### src/rtl/operand_forward_unit.sv
// operand_forward_unit: operand bypass from in-flight stages and load-use interlock
module operand_forward_unit #(
  parameter int XLEN = 32,
  parameter int RA_W = 5,
  parameter int NRD = 2,
  parameter int DEPTH = 3,
  parameter int LOAD_READY = 2
) (
  input  logic                  clk,
  input  logic                  rst_n,
  input  logic                  pipe_en,
  input  logic                  flush_dec,
  input  logic                  dec_valid,
  input  logic                  dec_wr_en,
  input  logic [RA_W-1:0]       dec_rc,
  input  logic                  dec_is_load,
  input  logic                  dec_is_link,
  input  logic [NRD*RA_W-1:0]   ra,
  input  logic [NRD-1:0]        ra_used,
  input  logic [NRD*XLEN-1:0]   rd_in,
  input  logic [DEPTH*XLEN-1:0] stage_y,
  input  logic [DEPTH*XLEN-1:0] stage_pc,
  output logic [NRD*XLEN-1:0]   rd_out,
  output logic                  stall,
  output logic [31:0]           stall_cycles
);
  localparam logic [RA_W-1:0] ZERO_REG = {RA_W{1'b1}};
  logic [DEPTH-1:0] t_valid, t_load, t_link;
  logic [RA_W-1:0] t_rc [DEPTH];
  logic [NRD-1:0] req;
  logic wr_valid, ins;
  assign wr_valid = dec_valid & dec_wr_en;
  assign ins = dec_valid & ~stall & ~flush_dec;
  assign stall = |req & dec_valid & ~flush_dec;
  // Scan oldest to youngest so the youngest matching producer overrides
  always_comb begin
    rd_out = rd_in;
    req = '0;
    for (int p = 0; p < NRD; p++) begin
      for (int k = DEPTH-1; k >= 0; k--) begin
        if (t_valid[k] && t_rc[k] != ZERO_REG && t_rc[k] == ra[p*RA_W +: RA_W]) begin
          req[p] = 1'b0;
          if (t_link[k])
            rd_out[p*XLEN +: XLEN] = stage_pc[k*XLEN +: XLEN];
          else if (t_load[k] && k < LOAD_READY) begin
            rd_out[p*XLEN +: XLEN] = rd_in[p*XLEN +: XLEN];
            req[p] = ra_used[p];
          end else
            rd_out[p*XLEN +: XLEN] = stage_y[k*XLEN +: XLEN];
        end
      end
      if (ra[p*RA_W +: RA_W] == ZERO_REG) begin
        rd_out[p*XLEN +: XLEN] = '0;
        req[p] = 1'b0;
      end
    end
  end
  always_ff @(posedge clk or negedge rst_n) begin
    if (!rst_n) begin
      t_valid <= '0;
      t_load <= '0;
      t_link <= '0;
      for (int k = 0; k < DEPTH; k++) t_rc[k] <= ZERO_REG;
      stall_cycles <= '0;
    end else begin
      if (pipe_en) begin
        for (int k = 1; k < DEPTH; k++) begin
          t_valid[k] <= t_valid[k-1];
          t_load[k] <= t_load[k-1];
          t_link[k] <= t_link[k-1];
          t_rc[k] <= t_rc[k-1];
        end
        t_valid[0] <= ins & wr_valid;
        t_load[0] <= ins & wr_valid & dec_is_load;
        t_link[0] <= ins & wr_valid & dec_is_link;
        t_rc[0] <= ins & wr_valid ? dec_rc : ZERO_REG;
      end
      if (stall && pipe_en && stall_cycles != 32'hFFFF_FFFF)
        stall_cycles <= stall_cycles + 32'd1;
    end
  end
endmodule

### config.mk
export PLATFORM = asap7
export DESIGN_NAME = operand_forward_unit
export DESIGN_NICKNAME = d
export VERILOG_FILES = /design/src/rtl/operand_forward_unit.sv
export SDC_FILE = /design/constraint.sdc
export NUM_CORES = 1
export LEC_CHECK = 0
export BUFFER_PORTS_ARGS = -buffer_cell BUFx2_ASAP7_75t_R
export CORE_MARGIN = 1.5
export CORE_UTILIZATION = 35
export CORNER = TC
export CTS_BUF_LIST = BUFx4_ASAP7_75t_R
export DETAILED_ROUTE_END_ITERATION = 10
export GPL_ROUTABILITY_DRIVEN = 0
export PLACE_DENSITY = 0.68
export SLEW_MARGIN = 20
export SYNTH_ARGS = -nofsm -noshare
export SYNTH_HDL_FRONTEND = slang
export SYNTH_SLANG_ARGS = --single-unit
### constraint.sdc
# times in ps, capacitances in fF
create_clock -name clk -period 660 [get_ports clk]
set_clock_uncertainty 20 [all_clocks]
set_input_delay 99 -clock clk [delete_from_list [all_inputs] [get_ports clk]]
set_output_delay 99 -clock clk [all_outputs]
set_load 5 [all_outputs]
### asap7_excerpts/config.mk
# Excerpt of asap7/config.mk
# The design's config.mk overrides what is set with ?=.
export DONT_USE_CELLS          = *x1p*_ASAP7* *xp*_ASAP7*
export DONT_USE_CELLS          += SDF* ICG*
export PLACE_DENSITY ?= 0.60
export MIN_ROUTING_LAYER       ?= M2
export MIN_CLK_ROUTING_LAYER   ?= M4
export MAX_ROUTING_LAYER       ?= M7
### asap7_excerpts/tech.lef
# Excerpt of asap7/lef/asap7_tech_1x_201209.lef
LAYER M1
  TYPE ROUTING ;
  DIRECTION VERTICAL ;
  PITCH 0.036 ;
  WIDTH 0.018 ;
END M1
LAYER M2
  TYPE ROUTING ;
  DIRECTION HORIZONTAL ;
  WIDTH 0.018 ;
  PITCH 0.045 0.036 ;
END M2
LAYER M3
  TYPE ROUTING ;
  DIRECTION VERTICAL ;
  PITCH 0.036 ;
  WIDTH 0.018 ;
END M3
LAYER M4
  TYPE ROUTING ;
  DIRECTION HORIZONTAL ;
  PITCH 0.048 ;
  WIDTH 0.024 ;
END M4
LAYER M5
  TYPE ROUTING ;
  DIRECTION VERTICAL ;
  PITCH 0.048 ;
  WIDTH 0.024 ;
END M5
LAYER M6
  TYPE ROUTING ;
  DIRECTION HORIZONTAL ;
  PITCH 0.064 ;
  WIDTH 0.032 ;
END M6
LAYER M7
  TYPE ROUTING ;
  DIRECTION VERTICAL ;
  PITCH 0.064 ;
  WIDTH 0.032 ;
  TYPE ROUTING ;
  DIRECTION VERTICAL ;
END M7
# Excerpt of asap7/lef/asap7sc7p5t_28_R_1x_220121a.lef
SITE asap7sc7p5t
  CLASS CORE ;
  SIZE 0.054 BY 0.270 ;
END asap7sc7p5t
### asap7_excerpts/setRC.tcl
# Excerpt of asap7/setRC.tcl
# Resistance in kohm and capacitance in fF, per um of wire. Final timing uses extracted values instead.
set_layer_rc -layer M2 -resistance 4.62311E-02 -capacitance 1.84542E-01
set_layer_rc -layer M3 -resistance 3.63251E-02 -capacitance 1.53955E-01
set_layer_rc -layer M4 -resistance 2.03083E-02 -capacitance 1.89434E-01
set_layer_rc -layer M5 -resistance 1.93005E-02 -capacitance 1.71593E-01
set_layer_rc -layer M6 -resistance 1.18619E-02 -capacitance 1.76146E-01
set_layer_rc -layer M7 -resistance 1.25311E-02 -capacitance 1.47030E-01
set_wire_rc -signal -resistance 3.23151E-02 -capacitance 1.73323E-01
set_wire_rc -clock -resistance 5.13971E-02 -capacitance 1.44549E-01
### asap7_excerpts/cells.lib
/* An excerpt, not the whole library; the values are those that the flow read. Cells: for some kinds
   of gate, the type with the most instances after synthesis of run 1. It also covers part of the
   worst setup path after layout of run 1. Some of that path's arcs have their delay table, with
   only the index points near the path's slews and loads. Where several tables fit an arc's edges,
   the slowest sets its delay; tables that set no delay on this path are left out. Further tables
   are examples, with their first few index points only. All files have the units and conditions of
   the first. Everything else is left out. */
/* asap7/lib/NLDM/asap7sc7p5t_AO_RVT_TT_nldm_211120.lib.gz */
library (asap7sc7p5t_AO_RVT_TT_nldm_211120) {
  delay_model : table_lookup;
  capacitive_load_unit (1,ff);
  leakage_power_unit : "1pW";
  time_unit : "1ps";
  voltage_unit : "1V";
  input_threshold_pct_fall : 50;
  input_threshold_pct_rise : 50;
  nom_temperature : 25;
  nom_voltage : 0.7;
  output_threshold_pct_fall : 50;
  output_threshold_pct_rise : 50;
  slew_lower_threshold_pct_fall : 10;
  slew_lower_threshold_pct_rise : 10;
  slew_upper_threshold_pct_fall : 90;
  slew_upper_threshold_pct_rise : 90;
  operating_conditions (PVT_0P7V_25C) {
    process : 1;
    temperature : 25;
    voltage : 0.7;
  }
  lu_table_template (delay_template_7x7_x1) {
    variable_1 : input_net_transition;
    variable_2 : total_output_net_capacitance;
  }
  power_lut_template (power_template_7x7_x1) {
    variable_1 : input_transition_time;
    variable_2 : total_output_net_capacitance;
  }
  cell (AO21x1_ASAP7_75t_R) {
    area : 0.08748;
    leakage_power () {
      value : 121.333;
    }
    pin (Y) {
      direction : output;
      function : "(A1 * A2) + (B)";
      max_capacitance : 46.08;
      internal_power () {
        related_pin : "B";
        when : "(!A1 * !A2)";
        rise_power (power_template_7x7_x1) {
          index_1 ("5, 10");
          index_2 ("0.72, 1.44");
          values ( \
            "0.101072, 0.105126", \
            "0.096912, 0.100737" \
          );
        }
      }
    }
    pin (A1) {
      direction : input;
      capacitance : 0.556025;
    }
    pin (A2) {
      direction : input;
      capacitance : 0.57002;
    }
    pin (B) {
      direction : input;
      capacitance : 0.570737;
    }
  }
  cell (AO222x2_ASAP7_75t_R) {
    area : 0.17496;
    pin (Y) {
      direction : output;
      function : "(A1 * A2) + (B1 * B2) + (C1 * C2)";
      max_capacitance : 92.16;
      timing () {
        related_pin : "A2";
        timing_sense : positive_unate;
        timing_type : combinational;
        when : "(A1 * B1 * !B2 * !C1 * !C2)";
        cell_rise (delay_template_7x7_x1) {
          index_1 ("40, 80, 160");
          index_2 ("1.44, 2.88, 5.76");
          values ( \
            "34.5916, 38.6088, 45.3527", \
            "41.7482, 45.9115, 52.7968", \
            "52.2907, 56.6699, 63.7494" \
          );
        }
      }
    }
    pin (A1) {
      direction : input;
      capacitance : 0.547959;
    }
    pin (A2) {
      direction : input;
      capacitance : 0.514666;
    }
    pin (B1) {
      direction : input;
      capacitance : 0.544398;
    }
    pin (B2) {
      direction : input;
      capacitance : 0.499046;
    }
    pin (C1) {
      direction : input;
      capacitance : 0.589144;
    }
    pin (C2) {
      direction : input;
      capacitance : 0.545787;
    }
  }
}
/* asap7/lib/NLDM/asap7sc7p5t_INVBUF_RVT_TT_nldm_220122.lib.gz */
library (asap7sc7p5t_INVBUF_RVT_TT_nldm_211120) {
  lu_table_template (delay_template_7x7_x1) {
    variable_1 : input_net_transition;
    variable_2 : total_output_net_capacitance;
  }
  cell (BUFx2_ASAP7_75t_R) {
    area : 0.0729;
    leakage_power () {
      value : 136.426;
    }
    pin (Y) {
      direction : output;
      function : "A";
      max_capacitance : 92.16;
      timing () {
        related_pin : "A";
        timing_sense : positive_unate;
        timing_type : combinational;
        cell_rise (delay_template_7x7_x1) {
          index_1 ("10, 20");
          index_2 ("2.88, 5.76");
          values ( \
            "22.2233, 28.3809", \
            "25.515, 31.5351" \
          );
        }
      }
    }
    pin (A) {
      direction : input;
      capacitance : 0.534279;
    }
  }
}
/* asap7/lib/NLDM/asap7sc7p5t_OA_RVT_TT_nldm_211120.lib.gz */
library (asap7sc7p5t_OA_RVT_TT_nldm_211120) {
  lu_table_template (delay_template_7x7_x1) {
    variable_1 : input_net_transition;
    variable_2 : total_output_net_capacitance;
  }
  cell (OA21x2_ASAP7_75t_R) {
    area : 0.10206;
    leakage_power () {
      value : 177.822;
    }
    pin (Y) {
      direction : output;
      function : "(A1 * B) + (A2 * B)";
      max_capacitance : 92.16;
      timing () {
        related_pin : "A2";
        timing_sense : positive_unate;
        timing_type : combinational;
        cell_fall (delay_template_7x7_x1) {
          index_1 ("10, 20");
          index_2 ("11.52, 23.04, 46.08");
          values ( \
            "44.415, 63.4473, 101.005", \
            "47.5623, 66.6215, 104.268" \
          );
        }
      }
    }
    pin (A1) {
      direction : input;
      capacitance : 0.554684;
    }
    pin (A2) {
      direction : input;
      capacitance : 0.584891;
    }
    pin (B) {
      direction : input;
      capacitance : 0.572654;
    }
  }
}
/* asap7/lib/NLDM/asap7sc7p5t_SEQ_RVT_TT_nldm_220123.lib */
library (asap7sc7p5t_SEQ_RVT_TT_nldm_220123) {
  lu_table_template (delay_template_7x7) {
    variable_1 : input_net_transition;
    variable_2 : total_output_net_capacitance;
  }
  power_lut_template (passive_power_template_7x1) {
    variable_1 : input_transition_time;
  }
  cell (DFFASRHQNx1_ASAP7_75t_R) {
    area : 0.37908;
    leakage_power () {
      value : 288.555;
    }
    pin (QN) {
      direction : output;
      function : "IQN";
      max_capacitance : 46.08;
      timing () {
        related_pin : "CLK";
        timing_sense : non_unate;
        timing_type : rising_edge;
        cell_fall (delay_template_7x7) {
          index_1 ("20, 40");
          index_2 ("2.88, 5.76");
          values ( \
            "72.3062, 85.7377", \
            "77.9739, 91.4094" \
          );
        }
      }
    }
    pin (CLK) {
      direction : input;
      capacitance : 0.462899;
      internal_power () {
        when : "(!D * !RESETN * !SETN * !QN)";
        rise_power (passive_power_template_7x1) {
          index_1 ("5, 10");
          values ( \
            "0.267014, 0.264108" \
          );
        }
      }
    }
    pin (D) {
      direction : input;
      capacitance : 0.561679;
    }
    pin (RESETN) {
      direction : input;
      capacitance : 0.73979;
    }
    pin (SETN) {
      direction : input;
      capacitance : 1.07945;
    }
    ff (IQN,IQNN) {
      clear : "!SETN";
      clocked_on : "CLK";
      next_state : "!D";
      preset : "!RESETN";
    }
  }
}
/* asap7/lib/NLDM/asap7sc7p5t_SIMPLE_RVT_TT_nldm_211120.lib.gz */
library (asap7sc7p5t_SIMPLE_RVT_TT_nldm_211120) {
  lu_table_template (delay_template_7x7_x1) {
    variable_1 : input_net_transition;
    variable_2 : total_output_net_capacitance;
  }
  cell (AND2x2_ASAP7_75t_R) {
    area : 0.08748;
    pin (Y) {
      direction : output;
      function : "(A * B)";
      max_capacitance : 92.16;
      timing () {
        related_pin : "A";
        timing_sense : positive_unate;
        timing_type : combinational;
        cell_fall (delay_template_7x7_x1) {
          index_1 ("20, 40, 80, 160");
          index_2 ("1.44, 2.88");
          values ( \
            "25.4196, 28.5315", \
            "32.0602, 35.2617", \
            "42.0096, 45.4473", \
            "56.0245, 59.8294" \
          );
        }
      }
      timing () {
        related_pin : "B";
        timing_sense : positive_unate;
        timing_type : combinational;
        cell_fall (delay_template_7x7_x1) {
          index_1 ("10, 20");
          index_2 ("5.76, 11.52, 23.04, 46.08");
          values ( \
            "29.1045, 38.8141, 57.6798, 95.1968", \
            "32.7735, 42.4365, 61.305, 98.8263" \
          );
        }
      }
    }
    pin (A) {
      direction : input;
      capacitance : 0.483326;
    }
    pin (B) {
      direction : input;
      capacitance : 0.526322;
    }
  }
  cell (NAND2x1_ASAP7_75t_R) {
    area : 0.08748;
    leakage_power () {
      value : 91.2355;
    }
    pin (Y) {
      direction : output;
      function : "(!A) + (!B)";
      max_capacitance : 46.08;
    }
    pin (A) {
      direction : input;
      capacitance : 0.990183;
    }
    pin (B) {
      direction : input;
      capacitance : 0.990331;
    }
  }
  cell (OR4x1_ASAP7_75t_R) {
    area : 0.10206;
    pin (Y) {
      direction : output;
      function : "(A) + (B) + (C) + (D)";
      max_capacitance : 46.08;
      timing () {
        related_pin : "D";
        timing_sense : positive_unate;
        timing_type : combinational;
        cell_fall (delay_template_7x7_x1) {
          index_1 ("40, 80");
          index_2 ("0.72, 1.44, 2.88");
          values ( \
            "42.9612, 47.0284, 53.5922", \
            "47.8582, 52.0525, 58.8766" \
          );
        }
      }
    }
    pin (A) {
      direction : input;
      capacitance : 0.596175;
    }
    pin (B) {
      direction : input;
      capacitance : 0.551855;
    }
    pin (C) {
      direction : input;
      capacitance : 0.547777;
    }
    pin (D) {
      direction : input;
      capacitance : 0.567232;
    }
  }
}
=== Word-level counts from Yosys, hierarchy flattened ===
Cells that the tools add are included.

* Flip-flop bits (word level): 55
* Input port bits: 281
* Output and inout bits: 97

* $add $sub $neg: 1
* Eq/ne operators: 12
* Mux-type cells: 32
* Bitwise operators: 10
* Reduce and logical (&&, ||, !) cells: 12

{| class="wikitable"
|+ Operators by type and width
! cell !! count
|-
| 32-bit two-way mux || 17
|-
| 32-bit by 1-bit adder with 32-bit output, second input constant || 1
|-
| 32-bit != test, second input constant || 1
|-
| 5-bit == test || 6
|-
| 5-bit != test, second input constant || 3
|-
| 1-bit two-way mux || 14
|-
| 1-bit logical AND || 11
|-
| 5-bit == test, second input constant || 2
|-
| 1-bit AND || 8
|-
| 5-bit two-way mux || 1
|-
| 1-bit NOT || 2
|-
| 2-bit OR reduction || 1
|}

=== Depth between registers and ports, before layout ===
Gate-level depths: netlist of run 1.

* Depth in word-level cells: 14
* Depth in mapped cells: 9
* Depth with buffers taken out: 7

=== Worst setup path after synthesis of run 1 ===
Ideal clock, no wire load.

* Path kind: input port to output port
* Start point: in ra[3]
* End point: out rd_out[12]
* Data arrival time: 362.7 ps
* Data required time: 541.0 ps
* Path slack: 178.3 ps
* Stages on the path: 9
* Cells stage by stage: XOR2x2 -> AND4x1 -> NAND3x1 -> BUFx2 -> AND2x2 -> BUFx2 -> AO221x1 -> AO21x1 -> OA211x2

* Word-level cells in the longest chain between the ends: 6
* Elaborated cells on any way between the ends: 11
* Classes of those cells: 4 x eq/ne; 4 x mux; 3 x reduce/logical

{| class="wikitable"
|+ Ends and longest elaborated chain
! item !! line !! RTL
|-
| start, declared || 18 || <nowiki>input logic [NRD*RA_W-1:0] ra,</nowiki>
|-
| 5-bit == test || 41 || <nowiki>if (t_valid[k] && t_rc[k] != ZERO_REG && t_rc[k] == ra[p*RA_W +: RA_W]) begin</nowiki>
|-
| 1-bit logical AND || 41 ||
|-
| 32-bit two-way mux (3 in series) || 41 ||
|-
| 32-bit two-way mux (*) || 52 || <nowiki>if (ra[p*RA_W +: RA_W] == ZERO_REG) begin</nowiki>
|-
| end, declared || 23 || <nowiki>output logic [NRD*XLEN-1:0] rd_out,</nowiki>
|}

Every way passes the cells marked *; elsewhere a longest branch is shown, timed or not.

=== Worst setup path after layout of run 1 ===
* Start point: reg t_rc[4] (netlist name)
* End point: out rd_out[27]

* Word-level cells in the longest chain between the ends: 7
* Elaborated cells on any way between the ends: 8
* Classes of those cells: 2 x eq/ne; 4 x mux; 2 x reduce/logical

{| class="wikitable"
|+ Ends and longest elaborated chain
! item !! line !! RTL
|-
| start, declared || 29 || <nowiki>logic [RA_W-1:0] t_rc [DEPTH];</nowiki>
|-
| start signal, assigned by index || 71 || <nowiki>t_rc[k] <= t_rc[k-1];</nowiki>
|-
| 5-bit != test || 41 ||
|-
| 1-bit logical AND || 41 ||
|-
| 1-bit logical AND (*) || 41 ||
|-
| 32-bit two-way mux (*) (3 in series) || 41 ||
|-
| 32-bit two-way mux (*) || 52 ||
|}

Marks and branches as above.

=== Use of the excerpt's cells after synthesis of run 1 ===
{| class="wikitable"
|+ Cells by type
! cell !! count !! area of all instances (sq um)
|-
| AO21x1 || 238 || 20.820
|-
| BUFx2 || 80 || 5.832
|-
| OA21x2 || 74 || 7.552
|-
| NAND2x1 || 61 || 5.336
|-
| DFFASRHQNx1 || 55 || 20.849
|-
| AND2x2 || 47 || 4.112
|-
| OR4x1 || 30 || 3.062
|-
| AO222x2 || 4 || 0.700
|-
| other types (26) || 355 || 39.847
|-
| all cells || 944 || 108.111
|}

=== Cell delays on the worst setup path of the routed design of run 1 ===
Extracted parasitics: loads include the wires, and delays are computed at the effective capacitance, not at the whole load.

* Path kind: flip-flop to output port
* Launch clock arrival: 58.5 ps

{| class="wikitable"
|+ Arc by arc
! cell !! timing arc !! edges !! input wire delay (ps) !! input transition (ps) !! load capacitance (fF) !! arc delay (ps)
|-
| DFFASRHQNx1 || CLK->QN || rise->fall || 0.0 || 27.3 || 4.44 || 81.5
|-
| OR4x1 || D->Y || fall->fall || 0.3 || 50.4 || 1.23 || 47.1
|-
| OA21x2 || A2->Y || fall->fall || 0.2 || 18.2 || 14.77 || 49.5
|-
| AND2x2 || A->Y || fall->fall || 2.3 || 61.9 || 1.28 || 37.1
|-
| AND2x2 || B->Y || fall->fall || 0.1 || 11.1 || 12.71 || 39.5
|-
| AOI21x1 || B->Y || fall->rise || 1.8 || 51.5 || 11.30 || 64.3
|-
| AO222x2 || A2->Y || rise->rise || 3.0 || 112.9 || 0.53 || 43.4
|-
| OA211x2 || A2->Y || rise->rise || 0.0 || 11.9 || 0.59 || 25.1
|-
| BUFx2 || A->Y || rise->rise || 0.0 || 13.9 || 5.56 || 28.7
|}

* Data arrival time: 483.2 ps
* Data required time: 541.0 ps
* Path slack: 57.8 ps

==> results of run 1 <==
==> power groups by stage <==
stage / Combinational (uW) / Clock [uW] / Sequential (uW)
after floorplan: 121 / 0 / 79.3
after global placement: 174 / 0 / 80.6
after detailed placement: 175 / 0 / 80.6
after CTS: 176 / 50.3 / 78.2
after global routing: 183 / 52.8 / 78.4
final: 176 / 49.2 / 78.2
==> registers in the layout (all words and copies together), names as in the netlist <==
name	count
t_load	2
t_rc	15
t_valid	3
t_link	3
stall_cycles	32
==> worst min path at each step <==
stage	end	slack [ps]	startpoint
final	t_valid[0]	30	rst_n
after global routing	t_valid[0]	27	rst_n
after CTS	t_valid[0]	29	rst_n
after detailed placement	stall_cycles[31]	41	stall_cycles[31]
after global placement	stall_cycles[31]	40	stall_cycles[31]
after floorplan	stall_cycles[31]	37	stall_cycles[31]
==> final cells by class <==
cell class | count | area [um2] | share of cell area (%)
flip-flops and latches | 55 | 20.8 | 15.1
clock inverters | 2 | 0.146 | 0.105
well taps | 128 | 3.73 | 2.70
clock buffers | 6 | 0.612 | 0.443
multi-input cells | 751 | 78.7 | 56.9
tie cells | 55 | 2.41 | 1.74
inverters | 53 | 2.33 | 1.69
repair buffers | 397 | 29.5 | 21.3
==> worst reg2reg max path: cells and delay by family, from the launching register on <==
family | cells | stage delay [ps]
xor+xnor | 2 | 77
simple gates | 4 | 254
compound gates | 1 | 79
flops | 1 | 88
==> per-stage QoR <==
stage               cell area, um2  setup WS, ps  instances  power (uW)  hold slack, ps
CTS                            138          59.0       1445         304            29.1
finish                         138          57.8       1447         304            30.1
floorplan                      110           178        998         200            36.9
detailed placement             137          84.7       1437         256            40.5
global placement               137          85.8       1437         255            39.9
global route                   138          42.3       1447         314            26.7
==> kinds of logic after synthesis <==
family | after synthesis | share of synthesized area [%]
simple gates | 211 | 18.1
buf+inv | 137 | 7.92
flops | 55 | 19.3
other cells | 1 | 0.0405
compound gates | 489 | 46.9
xor+xnor | 51 | 7.84
==> metal layers <==
| layer | vias to the layer above | track usage (%) |
|---|---|---|
| M4 | 228 | 4.83 |
| M6 | 0 | 0 |
| M5 | 0 | 4.86 |
| M1 | 4160 | - |
| M2 | 5969 | 25.4 |
| M7 | - | 0 |
| M3 | 1037 | 22.0 |
==> synth_stat cells (14+ instances only) <==
master	n	area, um2
AO221x1	14	2.04
OR4x1	30	3.06
XOR2x2	18	2.89
BUFx2	80	5.83
NAND2x1	61	5.34
AND3x1	15	1.31
DFFASRHQNx1	55	20.8
OA211x2	69	8.05
INVx1	53	2.32
XNOR2x1	20	3.50
AOI21x1	18	2.10
OA21x2	74	7.55
AND2x2	47	4.11
OR3x1	26	2.27
AO21x1	238	20.8
AO22x1	59	7.74
==> run summary, run 1 <==
Crit path depth: 8
GRT Util Overall: 11.6%
DRT iter0 DRCs: 207
cell area after synthesis: 108 um2
Critical Path End: rd_out[27]
first-pass GRT wire length: 6250 um
height of the die: 20.6 um
ANT cells: 0
Int Power: 180 uW
Critical Path AT: 483 ps
most common cell after layout, fill and taps aside: BUFx2
Via density: 7.87
CTS tree: done
Psw: 123 uW
critical path buffer and inverter count: 1
Post-CTS Setup Bufs: 0
WL final: 4280 um
Final TNS setup: 0 ps
combinational share of power: 58.1%
Root Buffer: BUFx4
max layer used: M5
layout cell share with drive strength beyond 1: 48.7%
most frequent cells in the layout: BUFx2 (377), AO21x1 (238), OA21x2 (74)
synthesized flop and latch total: 55
hold buffer count at CTS: 0
DPL Wire Length: 3400 um
final hold vios: 0
origin of the critical flop-to-flop path: t_rc[13]
VDD IR max: 943 uV
CP startpoint kind: flop
max_cap viols: 0
CORE AREA: 303 um2
element type at the critical path end: primary output
FMAX: 1660 MHz
Top delay family on crit path: compound AO/OA/AOI/OAI gates
worst skew pair latency: 61 ps
Die Wd: 20.6 um
Synth async-reset ratio: 100%
Critical Path, Cell by Cell: OR4x1 -> OA21x2 -> AND2x2 -> AND2x2 -> AOI21x1 -> AO222x2 -> OA211x2 -> BUFx2
status: finished, final reports clean
routed via count: 11394
most frequent cell on the critical path: AND2x2
RSZ-0062 raised after global routing: false
critical path type: reg -> out
clock network power share: 16.2%
WL M4: 617 um
Req. time, crit path: 541 ps
I/O pin cnt: 378
worst-margin pin slew: 214 ps
final net count: 1599
Post-DRT Antenna Nets: 0
Hold Path Class: in -> async
count of cell types in the netlist: 34
endpoints failing setup: 0
highest-delay cell along the critical path: DFFASRHQNx1
area grow syn2layout: 27.8%
Clock Path Buffers: 2
Final period util: 91.2%
GRT Residual Overflow: 0
Slew Limit Fails: 0
Filler cells: 1776
R2R Path End: stall_cycles[8]
Synth Warn #: 1
CTS Buf Count: 5
M3 WL post-DR: 1870 um
largest net degree at the start of global routing: 47
Sequential Power Share: 25.7%
die area: 423 um2
post-CTS sizing: 0
CP max FO: 18
Crit. Startpoint: t_rc[4]
P per Cell Area: 2200 nW/um2
CTS H-tree depth: 2
Leak: 0.116 uW
depth of the most critical reg-to-reg path: 7
clock sinks: 55
R2R Setup Slk: 127 ps
Rows: 64
Final Critical Period: 602 ps
initial core utilization: 35.6%
DRC violations left: 0
CTS clock-pin slew for the worst setup and hold paths: 28 ps
PortBufs: 377
Final Util: 45.6%
vias in the first global route: 10281
M2 WL: 1490 um
crit-path max cell delay: 81 ps
Post-Synthesis Cells: 944
register area share after synthesis: 19.3%
DR pass1 iterations: 5
syn_area_per_cell: 0.115 um2
ys flop type: DFFASRHQNx1
WL/cell: 2.96 um
Slew HR: 33.1%
switch share: 40.7%
Note: power is estimated with default switching activity, not from simulation.
==> inputs of run 2 (changes only) <==
--- a/config.mk
+++ b/config.mk
@@ -5,6 +5,7 @@
 export SDC_FILE = /design/constraint.sdc
 export NUM_CORES = 1
 export LEC_CHECK = 0
+export ABC_AREA = 1
 export BUFFER_PORTS_ARGS = -buffer_cell BUFx2_ASAP7_75t_R
 export CORE_MARGIN = 1.5
 export CORE_UTILIZATION = 35
@@ -12,7 +13,7 @@
 export CTS_BUF_LIST = BUFx4_ASAP7_75t_R
 export DETAILED_ROUTE_END_ITERATION = 10
 export GPL_ROUTABILITY_DRIVEN = 0
-export PLACE_DENSITY = 0.68
+export PLACE_DENSITY = 0.65
 export SLEW_MARGIN = 20
 export SYNTH_ARGS = -nofsm -noshare
 export SYNTH_HDL_FRONTEND = slang
==> run 2 against run 1 <==
Sequential share of layout area is 2.5 points lower. Wire length is 16% higher. Setup slack better by 22 ps. Sequential power is 3.1% lower. Area after synthesis is 27% higher. Critical path type unchanged. Synthesized cell count is 37% higher. Combinational power is 3% higher. Critical path depth stayed put. Power is 0.55% higher. Critical endpoint is now rd_out[32].
==> run summary, run 2 <==
Top Registers: stall_cycles: 32 flops, t_rc: 15 flops (unchanged)
Largest register FFs: 32 (unchanged)
RSZ-0062 raised after global routing: false (unchanged)
first-pass GRT wire length: 7110 um (was 6250 um)
element type at the critical path end: primary output (unchanged)
vias in the first global route: 12278 (was 10281)
Critical Path AT: 462 ps (was 483 ps)
Int Power: 170 uW (was 180 uW)
clock network power share: 15.7% (was 16.2%)
Post-Synthesis Cells: 1296 (was 944)
DRC violations left: 0 (unchanged)
DR pass1 iterations: 4 (was 5)
most numerous cell in the Yosys netlist: INVx1 (was AO21x1)
Filler cells: 2058 (was 1776)
Top delay family on crit path: flip-flops (was compound AO/OA/AOI/OAI gates)
most frequent cells in the layout: BUFx2 (377), INVx1 (212), AO21x1 (185) (was BUFx2 (377), AO21x1 (238), OA21x2 (74))
layout cell share with drive strength beyond 1: 33.3% (was 48.7%)
P per Cell Area: 1840 nW/um2 (was 2200 nW/um2)
VDD IR max: 814 uV (was 943 uV)
Post-DRT Antenna Nets: 0 (unchanged)
Synth area leaders: DFFASRHQNx1 (15%), AO21x1 (12%), AOI21x1 (11%), NOR2x1 (7.9%), INVx1 (6.8%) (was DFFASRHQNx1 (19%), AO21x1 (19%), OA211x2 (7.4%), AO22x1 (7.2%), OA21x2 (7.0%))
max_cap viols: 0 (unchanged)
GRT Residual Overflow: 0 (unchanged)
area grow syn2layout: 21.4% (was 27.8%)
crit-path max cell delay: 97 ps (was 81 ps)
Critical Path, Cell by Cell: NOR2x1 -> INVx1 -> OAI21x1 -> NOR3x1 -> BUFx6f -> AOI221x1 -> AOI21x1 -> BUFx2 (was OR4x1 -> OA21x2 -> AND2x2 -> AND2x2 -> AOI21x1 -> AO222x2 -> OA211x2 -> BUFx2)
height of the die: 22.8 um (was 20.6 um)
Final TNS setup: 0 ps (unchanged)
Root Buffer: BUFx4 (unchanged)
Sequential Power Share: 24.8% (was 25.7%)
Reg with most FFs: stall_cycles (unchanged)
Via density: 7.53 (was 7.87)
switch share: 44.4% (was 40.7%)
FMAX: 1720 MHz (was 1660 MHz)
Crit. Startpoint: t_rc[14] (was t_rc[4])
most common cell after layout, fill and taps aside: BUFx2 (unchanged)
clock sinks: 55 (unchanged)
Leak: 0.133 uW (was 0.116 uW)
ANT cells: 0 (unchanged)
routed via count: 13562 (was 11394)
Psw: 135 uW (was 123 uW)
Clock Path Buffers: 2 (unchanged)
final hold slack: 27.4 ps (was 30.1 ps)
Final period util: 88.0% (was 91.2%)
DPL Wire Length: 3790 um (was 3400 um)
die area: 519 um2 (was 423 um2)
Die Wd: 22.8 um (was 20.6 um)
CTS H-tree depth: 2 (unchanged)
Slew HR: 24.4% (was 33.1%)
final net count: 1937 (was 1599)
Yosys top cell area share: 15.2% (was 19.3%)
R2R Setup Slk: 170 ps (was 127 ps)
endpoints failing setup: 0 (unchanged)
Req. time, crit path: 541 ps (about the same)
WL/cell: 2.75 um (was 2.96 um)
initial core utilization: 35.7% (was 35.6%)
critical path buffer and inverter count: 3 (was 1)
Slew Limit Fails: 0 (unchanged)
worst-margin pin slew: 242 ps (was 214 ps)
CTS Buf Count: 5 (unchanged)
status: finished, final reports clean (unchanged)
hold buffer count at CTS: 0 (unchanged)
PortBufs: 377 (unchanged)
DRT iter0 DRCs: 230 (was 207)
top cells by count, synth: INVx1 (214), AO21x1 (185), AOI21x1 (130), NOR2x1 (123), NAND2x1 (98) (was AO21x1 (238), BUFx2 (80), OA21x2 (74), OA211x2 (69), NAND2x1 (61))
CP max FO: 65 (was 18)
Synth area leader: DFFASRHQNx1 (unchanged)
register area share after synthesis: 15.2% (was 19.3%)
R2R Path End: stall_cycles[29] (was stall_cycles[8])
Final Critical Period: 581 ps (was 602 ps)
count of cell types in the netlist: 35 (was 34)
final hold vios: 0 (unchanged)
origin of the critical flop-to-flop path: t_rc[8] (was t_rc[13])
depth of the most critical reg-to-reg path: 11 (was 7)
I/O pin cnt: 378 (unchanged)
Synth Warn #: 1 (unchanged)
Synth async-reset ratio: 100% (unchanged)
WL final: 4950 um (was 4280 um)
critical path type: reg -> out (unchanged)
Hold Path Class: in -> async (unchanged)
worst skew pair latency: 63 ps (was 61 ps)
CORE AREA: 383 um2 (was 303 um2)
GRT Util Overall: 11.0% (was 11.6%)
highest-delay cell along the critical path: DFFASRHQNx1 (unchanged)
syn_area_per_cell: 0.106 um2 (was 0.115 um2)
cell area after synthesis: 137 um2 (was 108 um2)
Post-CTS Setup Bufs: 0 (unchanged)
combinational share of power: 59.5% (was 58.1%)
ys flop type: DFFASRHQNx1 (unchanged)
Rows: 72 (was 64)
CTS clock-pin slew for the worst setup and hold paths: 34 ps (was 28 ps)
CTS tree: done (unchanged)
synthesized flop and latch total: 55 (unchanged)
post-CTS sizing: 0 (unchanged)
CP startpoint kind: flop (unchanged)
largest net degree at the start of global routing: 66 (was 47)
-- run 2: changes by cell type in the layout (fill, tap and decap cells not counted), sizes merged, moves of 46 or more --
| cell | previous run | this run |
|---|---|---|
| INV | 55 | 220 |
| NOR2 | 6 | 124 |
| AOI21 | 18 | 130 |
| OA21 | 74 | 0 |
| AO21 | 238 | 185 |
| OR3 | 27 | 73 |
-- run 2: worst max-delay path by stage --
stage,end,depth (start not counted)
6_report,rd_out[32],8
5_1_grt,rd_out[1],10
4_1_cts,rd_out[1],10
3_5_place_dp,rd_out[1],11
3_3_place_gp,rd_out[25],11
2_1_floorplan,rd_out[2],10
-- run 2: kinds of logic (layout without fill, tap and decap cells) --
family,Yosys count,after routing,synth area share (%)
AOI/OAI and AO/OA,502,502,41.7
xor gates and xnor gates,35,35,4.12
buffers and inverters,322,629,12.9
DFF,55,55,15.2
other,1,55,0.0320
and+or+nand+nor,381,381,26.0
-- run 2: cell type report --
| class | count | area (um2) | area share [%] |
|---|---|---|---|
| Clock buffer | 5 | 0.510 | 0.307 |
| Clock inverter | 3 | 0.175 | 0.105 |
| Inverter | 217 | 9.56 | 5.76 |
| Multi-Input combinational cell | 918 | 98.3 | 59.2 |
| Sequential cell | 55 | 20.8 | 12.6 |
| Tap cell | 144 | 4.20 | 2.53 |
| Tie cell | 55 | 2.41 | 1.45 |
| Timing Repair Buffer | 404 | 30.1 | 18.1 |
-- run 2: power groups by stage --
stage / Combinational, uW / Sequential (uW) / Clock (uW)
2_1_floorplan: 125 / 75.8 / 0
3_3_place_gp: 180 / 78.2 / 0
3_5_place_dp: 181 / 78.2 / 0
4_1_cts: 182 / 75.9 / 49.4
5_1_grt: 190 / 76.1 / 51.5
6_report: 182 / 75.8 / 47.9
-- run 2: per-layer routing --
layer | GRT usage (%) | wire, um | vias to the layer above
M6 | 0 | 0 | 0
M5 | 3.53 | 292 | 2
M1 | - | - | 5044
M2 | 24.9 | 1760 | 7130
M4 | 3.73 | 707 | 236
M3 | 21.5 | 2200 | 1150
M7 | 0 | 0 | -
-- run 2: stage by stage --
| stage | std cells | total power [uW] | cell area (um2) | setup WS, ps | util, % |
|---|---|---|---|---|---|
| final | 1801 | 305 | 166 | 79.3 | 43.4 |
| after global routing | 1801 | 317 | 166 | 58.2 | 43.4 |
| after CTS | 1801 | 307 | 166 | 77.1 | 43.4 |
| after detailed placement | 1793 | 259 | 165 | 120 | 43.2 |
| after global placement | 1793 | 258 | 165 | 122 | 43.2 |
| after floorplan | 1350 | 201 | 139 | 157 | - |
==> inputs of run 3 (changes only) <==
--- a/config.mk
+++ b/config.mk
@@ -8,12 +8,12 @@
 export ABC_AREA = 1
 export BUFFER_PORTS_ARGS = -buffer_cell BUFx2_ASAP7_75t_R
 export CORE_MARGIN = 1.5
-export CORE_UTILIZATION = 35
+export CORE_UTILIZATION = 40
 export CORNER = TC
 export CTS_BUF_LIST = BUFx4_ASAP7_75t_R
 export DETAILED_ROUTE_END_ITERATION = 10
 export GPL_ROUTABILITY_DRIVEN = 0
-export PLACE_DENSITY = 0.65
+export PLACE_DENSITY = 0.72
 export SLEW_MARGIN = 20
 export SYNTH_ARGS = -nofsm -noshare
 export SYNTH_HDL_FRONTEND = slang
==> run 3 against run 2 <==
Global-route usage is 0.97 points higher. Critical path type unchanged. Critical path depth unchanged. Largest cell class unchanged. Final area down 0.18%. Die area shrank 11%. Cell count decreased by 0.56%. Via count increased by 0.59%. Non-clock buffer count decreased by 2. Core utilization rose by 5.6 points. Clock power grew 7.5%. Sequential power up 0.5%. Wire length down 2.5%. Hold slack gained 2.9 ps.
==> run summary, run 3 (synthesized netlist as in run 2, its figures left out) <==
worst-margin pin slew: 215 ps (was 242 ps)
Die Wd: 21.5 um (was 22.8 um)
Req. time, crit path: 541 ps (about the same)
I/O pin cnt: 378 (unchanged)
die area: 462 um2 (was 519 um2)
DRT iter0 DRCs: 276 (was 230)
GRT Residual Overflow: 0 (unchanged)
DR pass1 iterations: 6 (was 4)
PortBufs: 377 (unchanged)
most frequent cells in the layout: BUFx2 (377), INVx1 (212), AO21x1 (185) (unchanged)
VDD IR max: 1100 uV (was 814 uV)
dpl cells: 1783 (was 1793)
DRC violations left: 0 (unchanged)
M3 WL post-DR: 2180 um (was 2200 um)
Post-CTS Setup Bufs: 0 (unchanged)
Via density: 7.62 (was 7.53)
Final Critical Period: 605 ps (was 581 ps)
largest net degree at the start of global routing: 69 (was 66)
P per Cell Area: 1860 nW/um2 (was 1840 nW/um2)
CORE AREA: 339 um2 (was 383 um2)
ANT cells: 0 (unchanged)
vias in the first global route: 12243 (was 12278)
GRT Util Overall: 12.0% (was 11.0%)
final non-filler cell total: 1791 (was 1801)
Critical Path AT: 486 ps (was 462 ps)
endpoints failing setup: 0 (unchanged)
Reg with most FFs: stall_cycles (unchanged)
final net count: 1935 (was 1937)
height of the die: 21.5 um (was 22.8 um)
final hold slack: 30.3 ps (was 27.4 ps)
CP startpoint kind: flop (unchanged)
Hold Path Class: in -> reg (was in -> async)
WL M4: 739 um (was 707 um)
CTS Buf Count: 5 (unchanged)
critical path type: reg -> out (unchanged)
routed via count: 13642 (was 13562)
Post-DRT Antenna Nets: 0 (unchanged)
Final TNS setup: 0 ps (unchanged)
Leak: 0.133 uW (about the same)
most common cell after layout, fill and taps aside: BUFx2 (unchanged)
RSZ-0062 raised after global routing: false (unchanged)
CTS clock-pin slew for the worst setup and hold paths: 32 ps (was 34 ps)
element type at the critical path end: primary output (unchanged)
layout cell share with drive strength beyond 1: 33.2% (was 33.3%)
Largest register FFs: 32 (unchanged)
post-CTS sizing: 0 (unchanged)
Slew HR: 32.9% (was 24.4%)
area grow syn2layout: 21.2% (was 21.4%)
Rows: 68 (was 72)
final hold vios: 0 (unchanged)
status: finished, final reports clean (unchanged)
cell area after layout: 166 um2 (about the same)
Slew Limit Fails: 0 (unchanged)
WL/cell: 2.70 um (was 2.75 um)
DPL Wire Length: 3680 um (was 3790 um)
clock sinks: 55 (unchanged)
Root Buffer: BUFx4 (unchanged)
M2 WL: 1640 um (was 1760 um)
first-pass GRT wire length: 6970 um (was 7110 um)
FMAX: 1650 MHz (was 1720 MHz)
worst skew pair latency: 62 ps (was 63 ps)
CP max FO: 33 (was 65)
Clock Path Buffers: 2 (unchanged)
Final period util: 91.7% (was 88.0%)
CTS tree: done (unchanged)
post-placement cell area: 165 um2 (about the same)
initial core utilization: 40.4% (was 35.7%)
WL final: 4830 um (was 4950 um)
CTS H-tree depth: 2 (unchanged)
Top Registers: stall_cycles: 32 flops, t_rc: 15 flops (unchanged)
hold buffer count at CTS: 0 (unchanged)
max_cap viols: 0 (unchanged)
total power: 309 uW (was 305 uW)
run 3: cell types whose count changed in the layout (fill, tap and decap cells not counted), sizes merged:
cell	previous run	this run
BUF	409	407
run 3: per-layer routing:
| metal | global-route usage (%) | vias to the layer above | part of all wire (%) |
|---|---|---|---|
| M1 | - | 5039 | - |
| M2 | 26.5 | 7245 | 34 |
| M3 | 23.6 | 1153 | 45 |
| M4 | 4.45 | 201 | 15 |
| M5 | 3.92 | 2 | 5.6 |
| M6 | 0 | 2 | 0 |
| M7 | 0.122 | - | 0.12 |
run 3: cell type report:
type	count	area, um2
Timing Repair Buffer	402	29.9
Clock buffer	5	0.510
Fill cell	1857	173
Clock inverter	3	0.292
Tie cell	55	2.41
Sequential cell	55	20.8
Tap cell	136	3.97
Multi-Input combinational cell	918	98.3
Inverter	217	9.56
run 3: critical path, stage by stage, from the launching register on:
cell and delay [ps]:
DFFASRHQNx1 81, XNOR2x2 44, OR5x1 81, NOR2x1 29
BUFx3 68, OAI21x1 26, OAI22x1 19, AOI21x1 13
BUFx2 32
run 3: path summary, 6_finish.rpt:
path	end	from	depth (start not counted)	slack, ps
min	t_rc[12]	dec_rc[2]	3	30
min in group asynchronous	t_valid[0]	rst_n	1	36
max	rd_out[10]	t_rc[3]	8	55
max reg2reg	stall_cycles[10]	t_rc[14]	13	163
min reg2reg	stall_cycles[19]	stall_cycles[19]	1	38
max in group asynchronous	stall_cycles[5]	rst_n	2	468
run 3: through the flow:
step,setup WS [ps],utilization (%)
final,55.0,48.9
after detailed placement,86.0,48.7
after floorplan,157,-
after global placement,92.2,48.7
after CTS,62.4,48.9
after global routing,46.8,48.9
run 3: power breakdown:
part | internal (uW) | switching (uW) | total, uW
clock network | 16.6 | 34.9 | 51.5
logic | 84.4 | 96.2 | 181
registers | 70.2 | 6.03 | 76.2
